--- src/rtl/csr_stage_if.sv ---
// Execute-to-CSR bundle: timer counters, incoming instruction fields and the
// registered results handed to writeback.
interface csr_stage_if;
  logic [63:0] reg_cycle;
  logic [63:0] reg_time;
  logic [63:0] reg_mtime;
  logic [63:0] reg_mtimecmp;
  logic        wb_branch_hazard;
  logic [63:0] input_inst_id;
  logic [2:0]  input_csr_cmd;
  logic [31:0] input_op1_data;
  logic [31:0] input_imm_i;
  logic        input_interrupt_ready;
  logic [31:0] if_reg_pc;
  logic [2:0]  output_csr_cmd;
  logic [31:0] csr_rdata;
  logic [31:0] trap_vector;
  logic        output_stall_flg_may_interrupt;

  modport master (
    output reg_cycle, reg_time, reg_mtime, reg_mtimecmp, wb_branch_hazard, input_inst_id,
           input_csr_cmd, input_op1_data, input_imm_i, input_interrupt_ready, if_reg_pc,
    input  output_csr_cmd, csr_rdata, trap_vector, output_stall_flg_may_interrupt
  );

  modport slave (
    input  reg_cycle, reg_time, reg_mtime, reg_mtimecmp, wb_branch_hazard, input_inst_id,
           input_csr_cmd, input_op1_data, input_imm_i, input_interrupt_ready, if_reg_pc,
    output output_csr_cmd, csr_rdata, trap_vector, output_stall_flg_may_interrupt
  );
endinterface

--- src/rtl/csr_stage.sv ---
// Machine-mode CSR unit: CSR read-modify-write, ECALL/MRET and machine timer
// interrupt entry, with results registered toward writeback.
module csr_stage #(
  parameter int unsigned FMAX_MHz = 27
) (
  input logic        clk,
  input logic        reset,
  csr_stage_if.slave bus
);

  localparam logic [2:0] CmdX     = 3'd0;
  localparam logic [2:0] CmdW     = 3'd1;
  localparam logic [2:0] CmdS     = 3'd2;
  localparam logic [2:0] CmdC     = 3'd3;
  localparam logic [2:0] CmdEcall = 3'd4;
  localparam logic [2:0] CmdMret  = 3'd5;
  localparam logic [2:0] CmdInt   = 3'd6;

  logic        mie_q, mie_d, mpie_q, mpie_d, mtie_q, mtie_d;
  logic [29:0] mtvec_q, mtvec_d, mepc_q, mepc_d;
  logic [31:0] mscratch_q, mscratch_d, mcause_q, mcause_d;
  logic [63:0] last_id_q, last_id_d;
  logic [2:0]  cmd_q, cmd_d;
  logic [31:0] rdata_q, rdata_d, tvec_q, tvec_d;

  logic [11:0] addr;
  logic        mtip, pending, new_inst, take_int, cmd_valid;
  logic [31:0] rd_val, wdata;
  logic        unused_bits;

  assign addr        = bus.input_imm_i[11:0];
  assign unused_bits = ^{bus.input_imm_i[31:12], bus.if_reg_pc[1:0]};
  assign mtip        = bus.reg_mtime >= bus.reg_mtimecmp;
  assign pending     = mie_q & mtie_q & mtip;
  assign cmd_valid   = (bus.input_csr_cmd >= CmdW) && (bus.input_csr_cmd <= CmdMret);
  // A repeated id means upstream is stalled on an instruction already executed.
  assign new_inst    = !bus.wb_branch_hazard && cmd_valid && (bus.input_inst_id != last_id_q);
  assign take_int    = pending && bus.input_interrupt_ready && !bus.wb_branch_hazard && !new_inst;

  always_comb begin
    rd_val = 32'h0;
    case (addr)
      12'h300: rd_val = {24'h0, mpie_q, 3'b000, mie_q, 3'b000};
      12'h304: rd_val = {24'h0, mtie_q, 7'h0};
      12'h305: rd_val = {mtvec_q, 2'b00};
      12'h340: rd_val = mscratch_q;
      12'h341: rd_val = {mepc_q, 2'b00};
      12'h342: rd_val = mcause_q;
      12'h344: rd_val = {24'h0, mtip, 7'h0};
      12'hC00: rd_val = bus.reg_cycle[31:0];
      12'hC80: rd_val = bus.reg_cycle[63:32];
      12'hC01: rd_val = bus.reg_time[31:0];
      12'hC81: rd_val = bus.reg_time[63:32];
      default: rd_val = 32'h0;
    endcase
  end

  always_comb begin
    wdata = bus.input_op1_data;
    case (bus.input_csr_cmd)
      CmdS:    wdata = rd_val | bus.input_op1_data;
      CmdC:    wdata = rd_val & ~bus.input_op1_data;
      default: wdata = bus.input_op1_data;
    endcase
  end

  always_comb begin
    mie_d      = mie_q;
    mpie_d     = mpie_q;
    mtie_d     = mtie_q;
    mtvec_d    = mtvec_q;
    mepc_d     = mepc_q;
    mscratch_d = mscratch_q;
    mcause_d   = mcause_q;
    last_id_d  = last_id_q;
    cmd_d      = CmdX;
    rdata_d    = rdata_q;
    tvec_d     = tvec_q;
    if (new_inst) begin
      cmd_d     = bus.input_csr_cmd;
      rdata_d   = rd_val;
      last_id_d = bus.input_inst_id;
      case (bus.input_csr_cmd)
        CmdW, CmdS, CmdC: begin
          case (addr)
            12'h300: begin
              mie_d  = wdata[3];
              mpie_d = wdata[7];
            end
            12'h304: mtie_d     = wdata[7];
            12'h305: mtvec_d    = wdata[31:2];
            12'h340: mscratch_d = wdata;
            12'h341: mepc_d     = wdata[31:2];
            12'h342: mcause_d   = wdata;
            default: ;
          endcase
        end
        CmdEcall: begin
          mepc_d   = bus.input_op1_data[31:2];
          mcause_d = 32'd11;
          mpie_d   = mie_q;
          mie_d    = 1'b0;
          tvec_d   = {mtvec_q, 2'b00};
        end
        CmdMret: begin
          mie_d  = mpie_q;
          mpie_d = 1'b1;
          tvec_d = {mepc_q, 2'b00};
        end
        default: ;
      endcase
    end else if (take_int) begin
      cmd_d    = CmdInt;
      mepc_d   = bus.if_reg_pc[31:2];
      mcause_d = 32'h8000_0007;
      mpie_d   = mie_q;
      mie_d    = 1'b0;
      tvec_d   = {mtvec_q, 2'b00};
    end
  end

  always_ff @(posedge clk) begin
    if (reset) begin
      mie_q      <= 1'b0;
      mpie_q     <= 1'b0;
      mtie_q     <= 1'b0;
      mtvec_q    <= '0;
      mepc_q     <= '0;
      mscratch_q <= '0;
      mcause_q   <= '0;
      last_id_q  <= '1;
      cmd_q      <= CmdX;
      rdata_q    <= '0;
      tvec_q     <= '0;
    end else begin
      mie_q      <= mie_d;
      mpie_q     <= mpie_d;
      mtie_q     <= mtie_d;
      mtvec_q    <= mtvec_d;
      mepc_q     <= mepc_d;
      mscratch_q <= mscratch_d;
      mcause_q   <= mcause_d;
      last_id_q  <= last_id_d;
      cmd_q      <= cmd_d;
      rdata_q    <= rdata_d;
      tvec_q     <= tvec_d;
    end
  end

  assign bus.output_csr_cmd                 = cmd_q;
  assign bus.csr_rdata                      = rdata_q;
  assign bus.trap_vector                    = tvec_q;
  assign bus.output_stall_flg_may_interrupt = pending;

endmodule

--- src/flat_wrapper.sv ---
// flat-port wrapper written by rule: the top's interface ports become plain ports
module csr_stage_flat 
#(
  parameter int unsigned FMAX_MHz = 27
)
  (clk, reset, bus_reg_cycle, bus_reg_time, bus_reg_mtime, bus_reg_mtimecmp, bus_wb_branch_hazard, bus_input_inst_id, bus_input_csr_cmd, bus_input_op1_data, bus_input_imm_i, bus_input_interrupt_ready, bus_if_reg_pc, bus_output_csr_cmd, bus_csr_rdata, bus_trap_vector, bus_output_stall_flg_may_interrupt);
  csr_stage_if bus_i ();
  input logic clk;
  input logic reset;
  input wire logic [$bits(bus_i.reg_cycle)-1:0] bus_reg_cycle;
  input wire logic [$bits(bus_i.reg_time)-1:0] bus_reg_time;
  input wire logic [$bits(bus_i.reg_mtime)-1:0] bus_reg_mtime;
  input wire logic [$bits(bus_i.reg_mtimecmp)-1:0] bus_reg_mtimecmp;
  input wire logic [$bits(bus_i.wb_branch_hazard)-1:0] bus_wb_branch_hazard;
  input wire logic [$bits(bus_i.input_inst_id)-1:0] bus_input_inst_id;
  input wire logic [$bits(bus_i.input_csr_cmd)-1:0] bus_input_csr_cmd;
  input wire logic [$bits(bus_i.input_op1_data)-1:0] bus_input_op1_data;
  input wire logic [$bits(bus_i.input_imm_i)-1:0] bus_input_imm_i;
  input wire logic [$bits(bus_i.input_interrupt_ready)-1:0] bus_input_interrupt_ready;
  input wire logic [$bits(bus_i.if_reg_pc)-1:0] bus_if_reg_pc;
  output wire logic [$bits(bus_i.output_csr_cmd)-1:0] bus_output_csr_cmd;
  output wire logic [$bits(bus_i.csr_rdata)-1:0] bus_csr_rdata;
  output wire logic [$bits(bus_i.trap_vector)-1:0] bus_trap_vector;
  output wire logic [$bits(bus_i.output_stall_flg_may_interrupt)-1:0] bus_output_stall_flg_may_interrupt;
  assign bus_i.reg_cycle = bus_reg_cycle;
  assign bus_i.reg_time = bus_reg_time;
  assign bus_i.reg_mtime = bus_reg_mtime;
  assign bus_i.reg_mtimecmp = bus_reg_mtimecmp;
  assign bus_i.wb_branch_hazard = bus_wb_branch_hazard;
  assign bus_i.input_inst_id = bus_input_inst_id;
  assign bus_i.input_csr_cmd = bus_input_csr_cmd;
  assign bus_i.input_op1_data = bus_input_op1_data;
  assign bus_i.input_imm_i = bus_input_imm_i;
  assign bus_i.input_interrupt_ready = bus_input_interrupt_ready;
  assign bus_i.if_reg_pc = bus_if_reg_pc;
  assign bus_output_csr_cmd = bus_i.output_csr_cmd;
  assign bus_csr_rdata = bus_i.csr_rdata;
  assign bus_trap_vector = bus_i.trap_vector;
  assign bus_output_stall_flg_may_interrupt = bus_i.output_stall_flg_may_interrupt;
  csr_stage #(.FMAX_MHz(FMAX_MHz)) u_core (.clk(clk), .reset(reset), .bus(bus_i));
endmodule
--- config.mk ---
export PLATFORM = asap7
export DESIGN_NAME = csr_stage_flat
export DESIGN_NICKNAME = d
export VERILOG_FILES = /design/src/rtl/csr_stage_if.sv /design/src/rtl/csr_stage.sv /design/src/flat_wrapper.sv
export SDC_FILE = /design/constraint.sdc
export NUM_CORES = 1
export LEC_CHECK = 0
export BUFFER_PORTS_ARGS = -buffer_cell BUFx4_ASAP7_75t_R
export CAP_MARGIN = 20
export CORE_MARGIN = 1
export CORE_UTILIZATION = 55
export CORNER = WC
export DETAILED_ROUTE_END_ITERATION = 7
export GPL_TIMING_DRIVEN = 0
export PLACE_DENSITY_LB_ADDON = 0.05
export SETUP_SLACK_MARGIN = 5.0
export SLEW_MARGIN = 0
export SYNTH_ARGS = -nofsm -noshare
export SYNTH_HDL_FRONTEND = slang
export SYNTH_SLANG_ARGS = --single-unit
--- constraint.sdc ---
# times in ps, capacitances in fF
create_clock -name clk -period 1110 [get_ports clk]
set_input_delay 222 -clock clk [delete_from_list [all_inputs] [get_ports clk]]
set_output_delay 222 -clock clk [all_outputs]
set_load 10 [all_outputs]
* Word-level counts from Yosys, hierarchy flattened
Index checks and enable logic that the tools add are counted.
W data, S select, Z words.
** Storage, ports and cells
- Register bits :: 258
- Bits of input ports :: 423
- Output and inout bits :: 68
** Cells by class
- Magnitude comparators :: 3
- Equal/unequal tests :: 23
- Multiplexer cells :: 23
- Bitwise logic cells :: 5
- Reduce and logical (&&, ||, !) cells :: 17
** Operators with widths (count)
- $pmux W32 S11 :: 1
- $pmux W32 S2 :: 3
- $mux W32 :: 5
- $mux W30 :: 3
- $eq A12 B10 Y1 const B :: 7
- $ge A64 B64 Y1 :: 1
- $ne A64 B64 Y1 :: 1
- $pmux W30 S2 :: 1
- $eq A12 B12 Y1 const B :: 4
- $and A32 B32 Y32 :: 1
- $not A32 Y32 :: 1
- $or A32 B32 Y32 :: 1
- $reduce_and A3 Y1 :: 6
- $ne A3 B3 Y1 const B :: 5
- $eq A3 B2 Y1 const B :: 2
- $eq A3 B3 Y1 const B :: 2
- $logic_and A1 B1 Y1 :: 6
- $mux W1 :: 6
- $mux W3 :: 2
- $pmux W1 S3 :: 2
- $ne A4 B4 Y1 const B :: 1
- $eq A3 B1 Y1 const B :: 1
- $ge A3 B1 Y1 const B :: 1
- $le A3 B3 Y1 const B :: 1
- other kinds (5) :: 7

* Logic depth before layout (Yosys ltp)
Gate-level depths: netlist of run 1.
- Depth after elaboration :: 8
- Depth in mapped cells :: 12
- Mapped depth without buffers :: 10

* Worst setup path before layout of run 1
OpenSTA, ideal clock, no wires.
- Path type :: input to output
- Start :: input bus_reg_mtimecmp[22]
- End :: output bus_output_stall_flg_may_interrupt
- Arrival :: 630.4 ps
- Slack :: 257.6 ps
- Stages on the path :: 9
- Buffers on the path :: 0
- Cell sequence :: XNOR2x2 -> OA211x2 -> OA211x2 -> AO221x1 -> AO21x1 -> AOI211x1 -> AO21x1 -> NAND2x1 -> AND2x2
** On the way
- Cells in the longest elaborated chain, start to end :: 2
** RTL lines
- start, declared :: RTL line flat_wrapper.sv:13 : input wire logic [$bits(bus_i.reg_mtimecmp)-1:0] bus_reg_mtimecmp;
- $ge A64 B64 Y1 :: RTL line csr_stage.sv:33 : assign mtip = bus.reg_mtime >= bus.reg_mtimecmp;
- $and A1 B1 Y1 :: RTL line csr_stage.sv:34 : assign pending = mie_q & mtie_q & mtip;
- end, declared :: RTL line flat_wrapper.sv:24 : output wire logic [$bits(bus_i.output_stall_flg_may_interrupt)-1:0] bus_output_stall_flg_may_interrupt;
No other way between the ends.

* Final worst setup path of run 1
Same ends and word-level chain as after synthesis.

==> results of run 1 <==
## per-stage QoR
step / hold WS, ps / instance area (um2)
after floorplan: 82.47 / 244.6
after global placement: 86.02 / 296.6
after detailed placement: 84.66 / 296.6
after CTS: 86.79 / 303.9
after global routing: 88.29 / 303.9
final: 85.39 / 303.9
## cells in the mapped netlist, drive strengths merged
master  count  area [um2]
INV       266       11.63
DFFHQN    256       74.65
BUF       252       19.25
NAND2     215       18.81
OA211     187       21.81
OR2       100       8.748
AO21       99       8.675
XNOR2      91       14.73
OR4        59       6.022
NOR2       56       4.899
AOI21      52       6.065
AOI211     43       7.523
AND3       37       3.237
AND2       33       2.887
OR3        32       2.799
AO222      31       5.424
AO22       29       3.805
AO221      24       3.499
OAI21      21       2.449
OA21       20       2.041
OA222      20       3.499
OR5        19       2.216
MAJ        13       1.706
AND4       12       1.225
AOI22       7       1.021
OAI22       7       1.021
AO31        5       1.166
AOI221      3      0.6124
NOR3        3      0.4811
OA31        3      0.6561
XOR2        3      0.4811
AO211       2      0.4666
NAND3       2      0.3208
OA221       2      0.4666
AO32        1      0.1166
OA22        1      0.1458
TIELO       1     0.04374
## critical path, cell delays in order
cell and delay [ps]:
BUFx4 29, XNOR2x2 51, OA211x2 57, OA211x2 58
AO221x1 48, AO21x1 37, AOI211x1 63, AO21x1 50
NAND2x1 17, AND2x2 33, BUFx4 54
## cells by family after synthesis
logic type	synth area share, %
simple gates	21.11
buf+inv	12.63
flops	30.52
other cells	0.01788
xor+xnor	6.217
compound gates	28.81
fa+ha+maj	0.6974
## flip-flops by register name, indices dropped and copies added (netlist names), 3 cells and up
signal / count
u_core.last_id_q: 64
u_core.bus.csr_rdata: 32
u_core.mcause_q: 32
u_core.mscratch_q: 32
u_core.bus.trap_vector: 30
u_core.mepc_q: 30
u_core.mtvec_q: 30
u_core.bus.output_csr_cmd: 3
## cells in the final DEF (no fill, tap or decap), types with 33 or more instances in the layout
cell type	n
BUFx4	470
INVx1	266
DFFHQNx1	256
BUFx2	218
NAND2x1	215
OA211x2	187
OR2x2	100
AO21x1	98
XNOR2x2	82
OR4x1	59
NOR2x1	56
AOI21x1	52
AOI211x1	43
BUFx3	42
AND3x1	37
AND2x2	33
## layout make-up
class                           instances  area (um2)
Buffer                                252       19.25
Clock buffer                           51       7.188
Clock inverter                          2      0.1458
Fill cell                            2417       133.9
Inverter                              266       11.63
Multi-Input combinational cell       1232       139.0
Sequential cell                       256       74.65
Tap cell                              154       4.491
Tie cell                                2     0.08748
Timing Repair Buffer                  465       47.46
## worst min path at each step
stage                                                    endpoint  cells past startpoint
after global placement     u_core.bus.trap_vector[7]$_SDFFE_PP0P_                      1
after CTS                 u_core.bus.trap_vector[13]$_SDFFE_PP0P_                      1
after global routing      u_core.bus.trap_vector[11]$_SDFFE_PP0P_                      1
after detailed placement  u_core.bus.trap_vector[10]$_SDFFE_PP0P_                      1
after floorplan           u_core.bus.trap_vector[10]$_SDFFE_PP0P_                      1
final                     u_core.bus.trap_vector[13]$_SDFFE_PP0P_                      1
## power groups by stage
| stage | clock [mW] | sequential, mW | combinational (mW) |
|---|---|---|---|
| 2_1_floorplan | 0 | 0.243 | 0.0911 |
| 3_3_place_gp | 0 | 0.244 | 0.144 |
| 3_5_place_dp | 0 | 0.244 | 0.146 |
| 4_1_cts | 0.170 | 0.237 | 0.146 |
| 5_1_grt | 0.177 | 0.238 | 0.151 |
| 6_report | 0.171 | 0.237 | 0.147 |
## per-layer routing
metal  GRT usage [%]  up-vias  part of all wire [%]
M6                 0        0                  0.11
M3             33.32     2096                    44
M5             5.665       11                   5.4
M4             9.809      388                    18
M1                 -     7843                     -
M7                 0        -                     0
M2             38.03    11280                    33
==> reports/metrics.yaml, run 1 <==
fmax_ghz: 1.057
hold_class: "flip-flop to flip-flop"
cts.htree.levels: 2
hpwl_um: 6289
worst_slew_pin_slew_ps: 132.3
dieArea_um2: 533.1
ys_ff_latch: 256
reg2reg_from: "u_core.last_id_q[14]$_SDFFE_PP1P_"
wl_m2_um: 2650
first_iter_violations: 455
reg2reg_depth: 12
drtAntennaViolNets: 0
clock_sinks: 256
final_cells: 2680
coreArea_um2: 437.8
postCtsSetupBuffers: 0
p_total_mw: 0.5557
die_y_um: 23.09
worstSetupEndpoint: "bus_output_stall_flg_may_interrupt"
hold_viol: 0
finalSetupViolCount: 0
clk_latency_ps: 142
num_antenna_cells: 0
min-delay-start: "u_core.bus.trap_vector[13]$_SDFFE_PP0P_"
ys_types: 42
dieWidth_um: 23.09
grtUsageTotal_pct: 17.63
synthToLayoutAreaGrowth_pct: 24.25
reg2reg_to: "u_core.mepc_q[17]$_SDFFE_PP0P_"
numCtsBuffers: 34
ys_seq_area_share_pct: 30.52
wl_m4_um: 1439
syn_area_um2: 244.6
place.gp.congestion: 0.6380
gr-total-overflow: 0
clk_pin_slew_ps: 22
pwr-share-comb_pct: 26.5
path_max_fanout: 5
status: "finished, final reports clean"
io_buffers: 465
vias: 21620
cp-start-kind: "primary input"
route.detailed.drc: 0
via_per_inst: 8.065
clock_path_buffers: 3
startpoint: "bus_reg_mtimecmp[22]"
cts_resized: 0
grt_pass1_vias: 19740
rsz0062_at_grt: "false"
powerDensity_nw_per_um2: 1829
maxSlewViolCount: 0
cts_root_buffer: "BUFx4"
routed_wl_um: 8102
grt_max_degree: 12
finalCritPeriodShare_pct: 85.21
dpl.cell_count: 2627
critPathKind: "primary input to output port"
wl_m3_um: 3569
rows: 77
drv_cap: 0
grt_pass1_wl_um: 11430
ios: 491
min_period_ps: 945.8
synthCells: 2007
end_kind: "output port"
num-nets-final: 2932
initial_core_util_pct: 55.86
relSlewSlack_pct: 58.65
rrSetupSlack_ps: 355
yosys_warnings: 1
cts_tree: "done"
clock-skew-final_ps: 9.766
seq_power_share_pct: 42.7
drive_above_1_share_pct: 50.40
cellLeakagePower_nw: 4040
pre_cts_slack_ps: 164.3
power_switching_mw: 0.1547
swShare_pct: 27.84
clkPwrFrac_pct: 30.8
firstDrtPassIters: 4
internal-power_mw: 0.3970
cp.required_ps: 888
peakVddDrop_uv: 1371
hold_buffers: 0
fin_ws_ps: 164.2
cp_data_arrival_time_ps: 724
wl_per_cell_um: 3.023
finalSetupTns_ps: 0
fin_util_pct: 69.41
synth_area_per_cell_um2: 0.1219
Note: power is estimated with default switching activity, not from simulation.
==> inputs of run 2 (changes only) <==
- CORE_ASPECT_RATIO: default -> 0.9
==> reports/metrics.yaml, run 2 (synthesis results as in run 1) <==
grt_max_degree: 23
gr-total-overflow: 0
vias: 21500
clock-skew-final_ps: 12.10
routed_wl_um: 8073
cts_tree: "done"
fmax_ghz: 1.061
cp.required_ps: 888
first_iter_violations: 482
maxSlewViolCount: 0
rows: 73
num_antenna_cells: 0
relSlewSlack_pct: 60.28
hpwl_um: 6273
hold_class: "flip-flop to flip-flop"
rsz0062_at_grt: "false"
firstDrtPassIters: 6
ios: 491
final_area_um2: 302.3
cellLeakagePower_nw: 4034
placed_area_um2: 296.4
route.detailed.drc: 0
critPathKind: "primary input to output port"
mostFrequentLayoutCell: "BUFx4"
drtAntennaViolNets: 0
clock_sinks: 256
worst_slew_pin_slew_ps: 127.1
drive_above_1_share_pct: 49.86
cp_data_arrival_time_ps: 721
cts_root_buffer: "BUFx8"
dieArea_um2: 533.2
cts_resized: 0
wl_per_cell_um: 3.052
synthToLayoutAreaGrowth_pct: 23.61
postCtsSetupBuffers: 0
largest-register: "u_core.last_id_q"
clk_pin_slew_ps: 22
numCtsBuffers: 16
finalSetupTns_ps: 0
place.gp.congestion: 0.6386
cp-start-kind: "primary input"
hold_buffers: 0
grt_pass1_vias: 19800
peakVddDrop_uv: 970.8
crit_chain: "BUFx4 > XNOR2x2 > OA211x2 > OA211x2 > AO221x1 > AO21x1 > AOI211x1 > AO21x1 > NAND2x1 > AND2x2 > BUFx4"
fin_ws_ps: 167.1
num-nets-final: 2914
initial_core_util_pct: 55.91
status: "finished, final reports clean"
via_per_inst: 8.130
finalSetupViolCount: 0
grtUsageTotal_pct: 17.67
io_buffers: 465
mostFrequentLayoutCells: "465 x BUFx4, 266 x INVx1, 256 x DFFHQNx1"
cp_slowest_cell: "AOI211x1"
hold_viol: 0
max_stage_delay_ps: 60
powerDensity_nw_per_um2: 1806
cts.htree.levels: 1
finalCritPeriodShare_pct: 84.94
largest_reg_flops: 64
p_total_mw: 0.5459
drv_cap: 0
grt_pass1_wl_um: 11500
path_max_fanout: 5
coreArea_um2: 437.4
pre_cts_slack_ps: 168.0
clock_path_buffers: 3
end_kind: "output port"
clk_latency_ps: 123
min_period_ps: 942.9
die_y_um: 22.01
dieWidth_um: 24.23
[run 2: changes by cell type in the layout (fill, tap and decap cells not counted), sizes merged]
cell	change
INV	-1
BUF	-26
[run 2: final cells by class]
type,instances,area (um2)
tap,146,4.257
clock buffer,25,5.905
tie,2,0.08748
inverter,266,11.63
fill,2407,135.1
timing repair buffer,465,47.46
clock inverter,1,0.07290
buffer,252,19.25
sequential,256,74.65
multi-input combinational,1232,139.0
[run 2: where the power goes]
group          switching, mW  internal [mW]
sequential           0.00721          0.229
clock                 0.0762         0.0850
combinational         0.0694         0.0748
[run 2: final timing paths]
check	cells past startpoint	slack [ps]	start	endpoint
max reg2reg	12	345	u_core.last_id_q[46]$_SDFFE_PP1P_	u_core.mepc_q[4]$_SDFFE_PP0P_
min reg2reg	1	85	u_core.bus.trap_vector[18]$_SDFFE_PP0P_	u_core.bus.trap_vector[18]$_SDFFE_PP0P_
min	1	85	u_core.bus.trap_vector[18]$_SDFFE_PP0P_	u_core.bus.trap_vector[18]$_SDFFE_PP0P_
max	11	167	bus_reg_mtimecmp[22]	bus_output_stall_flg_may_interrupt
[run 2: worst max-delay path: cells and delay by family]
| family | cells | cell delay, ps |
|---|---|---|
| buf+inv | 2 | 84 |
| simple gates | 2 | 50 |
| compound gates | 6 | 308 |
| xor+xnor | 1 | 51 |
[run 2: stage by stage]
step	util (%)	hold WS [ps]	instances
6_report	69.11	85.32	2645
5_1_grt	69.11	88.71	2645
2_1_floorplan	-	82.47	2008
3_3_place_gp	67.75	85.61	2619
3_5_place_dp	67.75	85.02	2619
4_1_cts	69.11	86.35	2645
[run 2: metal layers]
metal	up-vias	part of all wire (%)	wire [um]	track usage, %
M6	0	0.099	8	0.1520
M5	4	5.6	450	5.525
M1	7799	-	-	-
M7	-	0	0	0
M4	391	18	1452	9.917
M2	11280	33	2632	38.51
M3	2028	44	3528	32.98
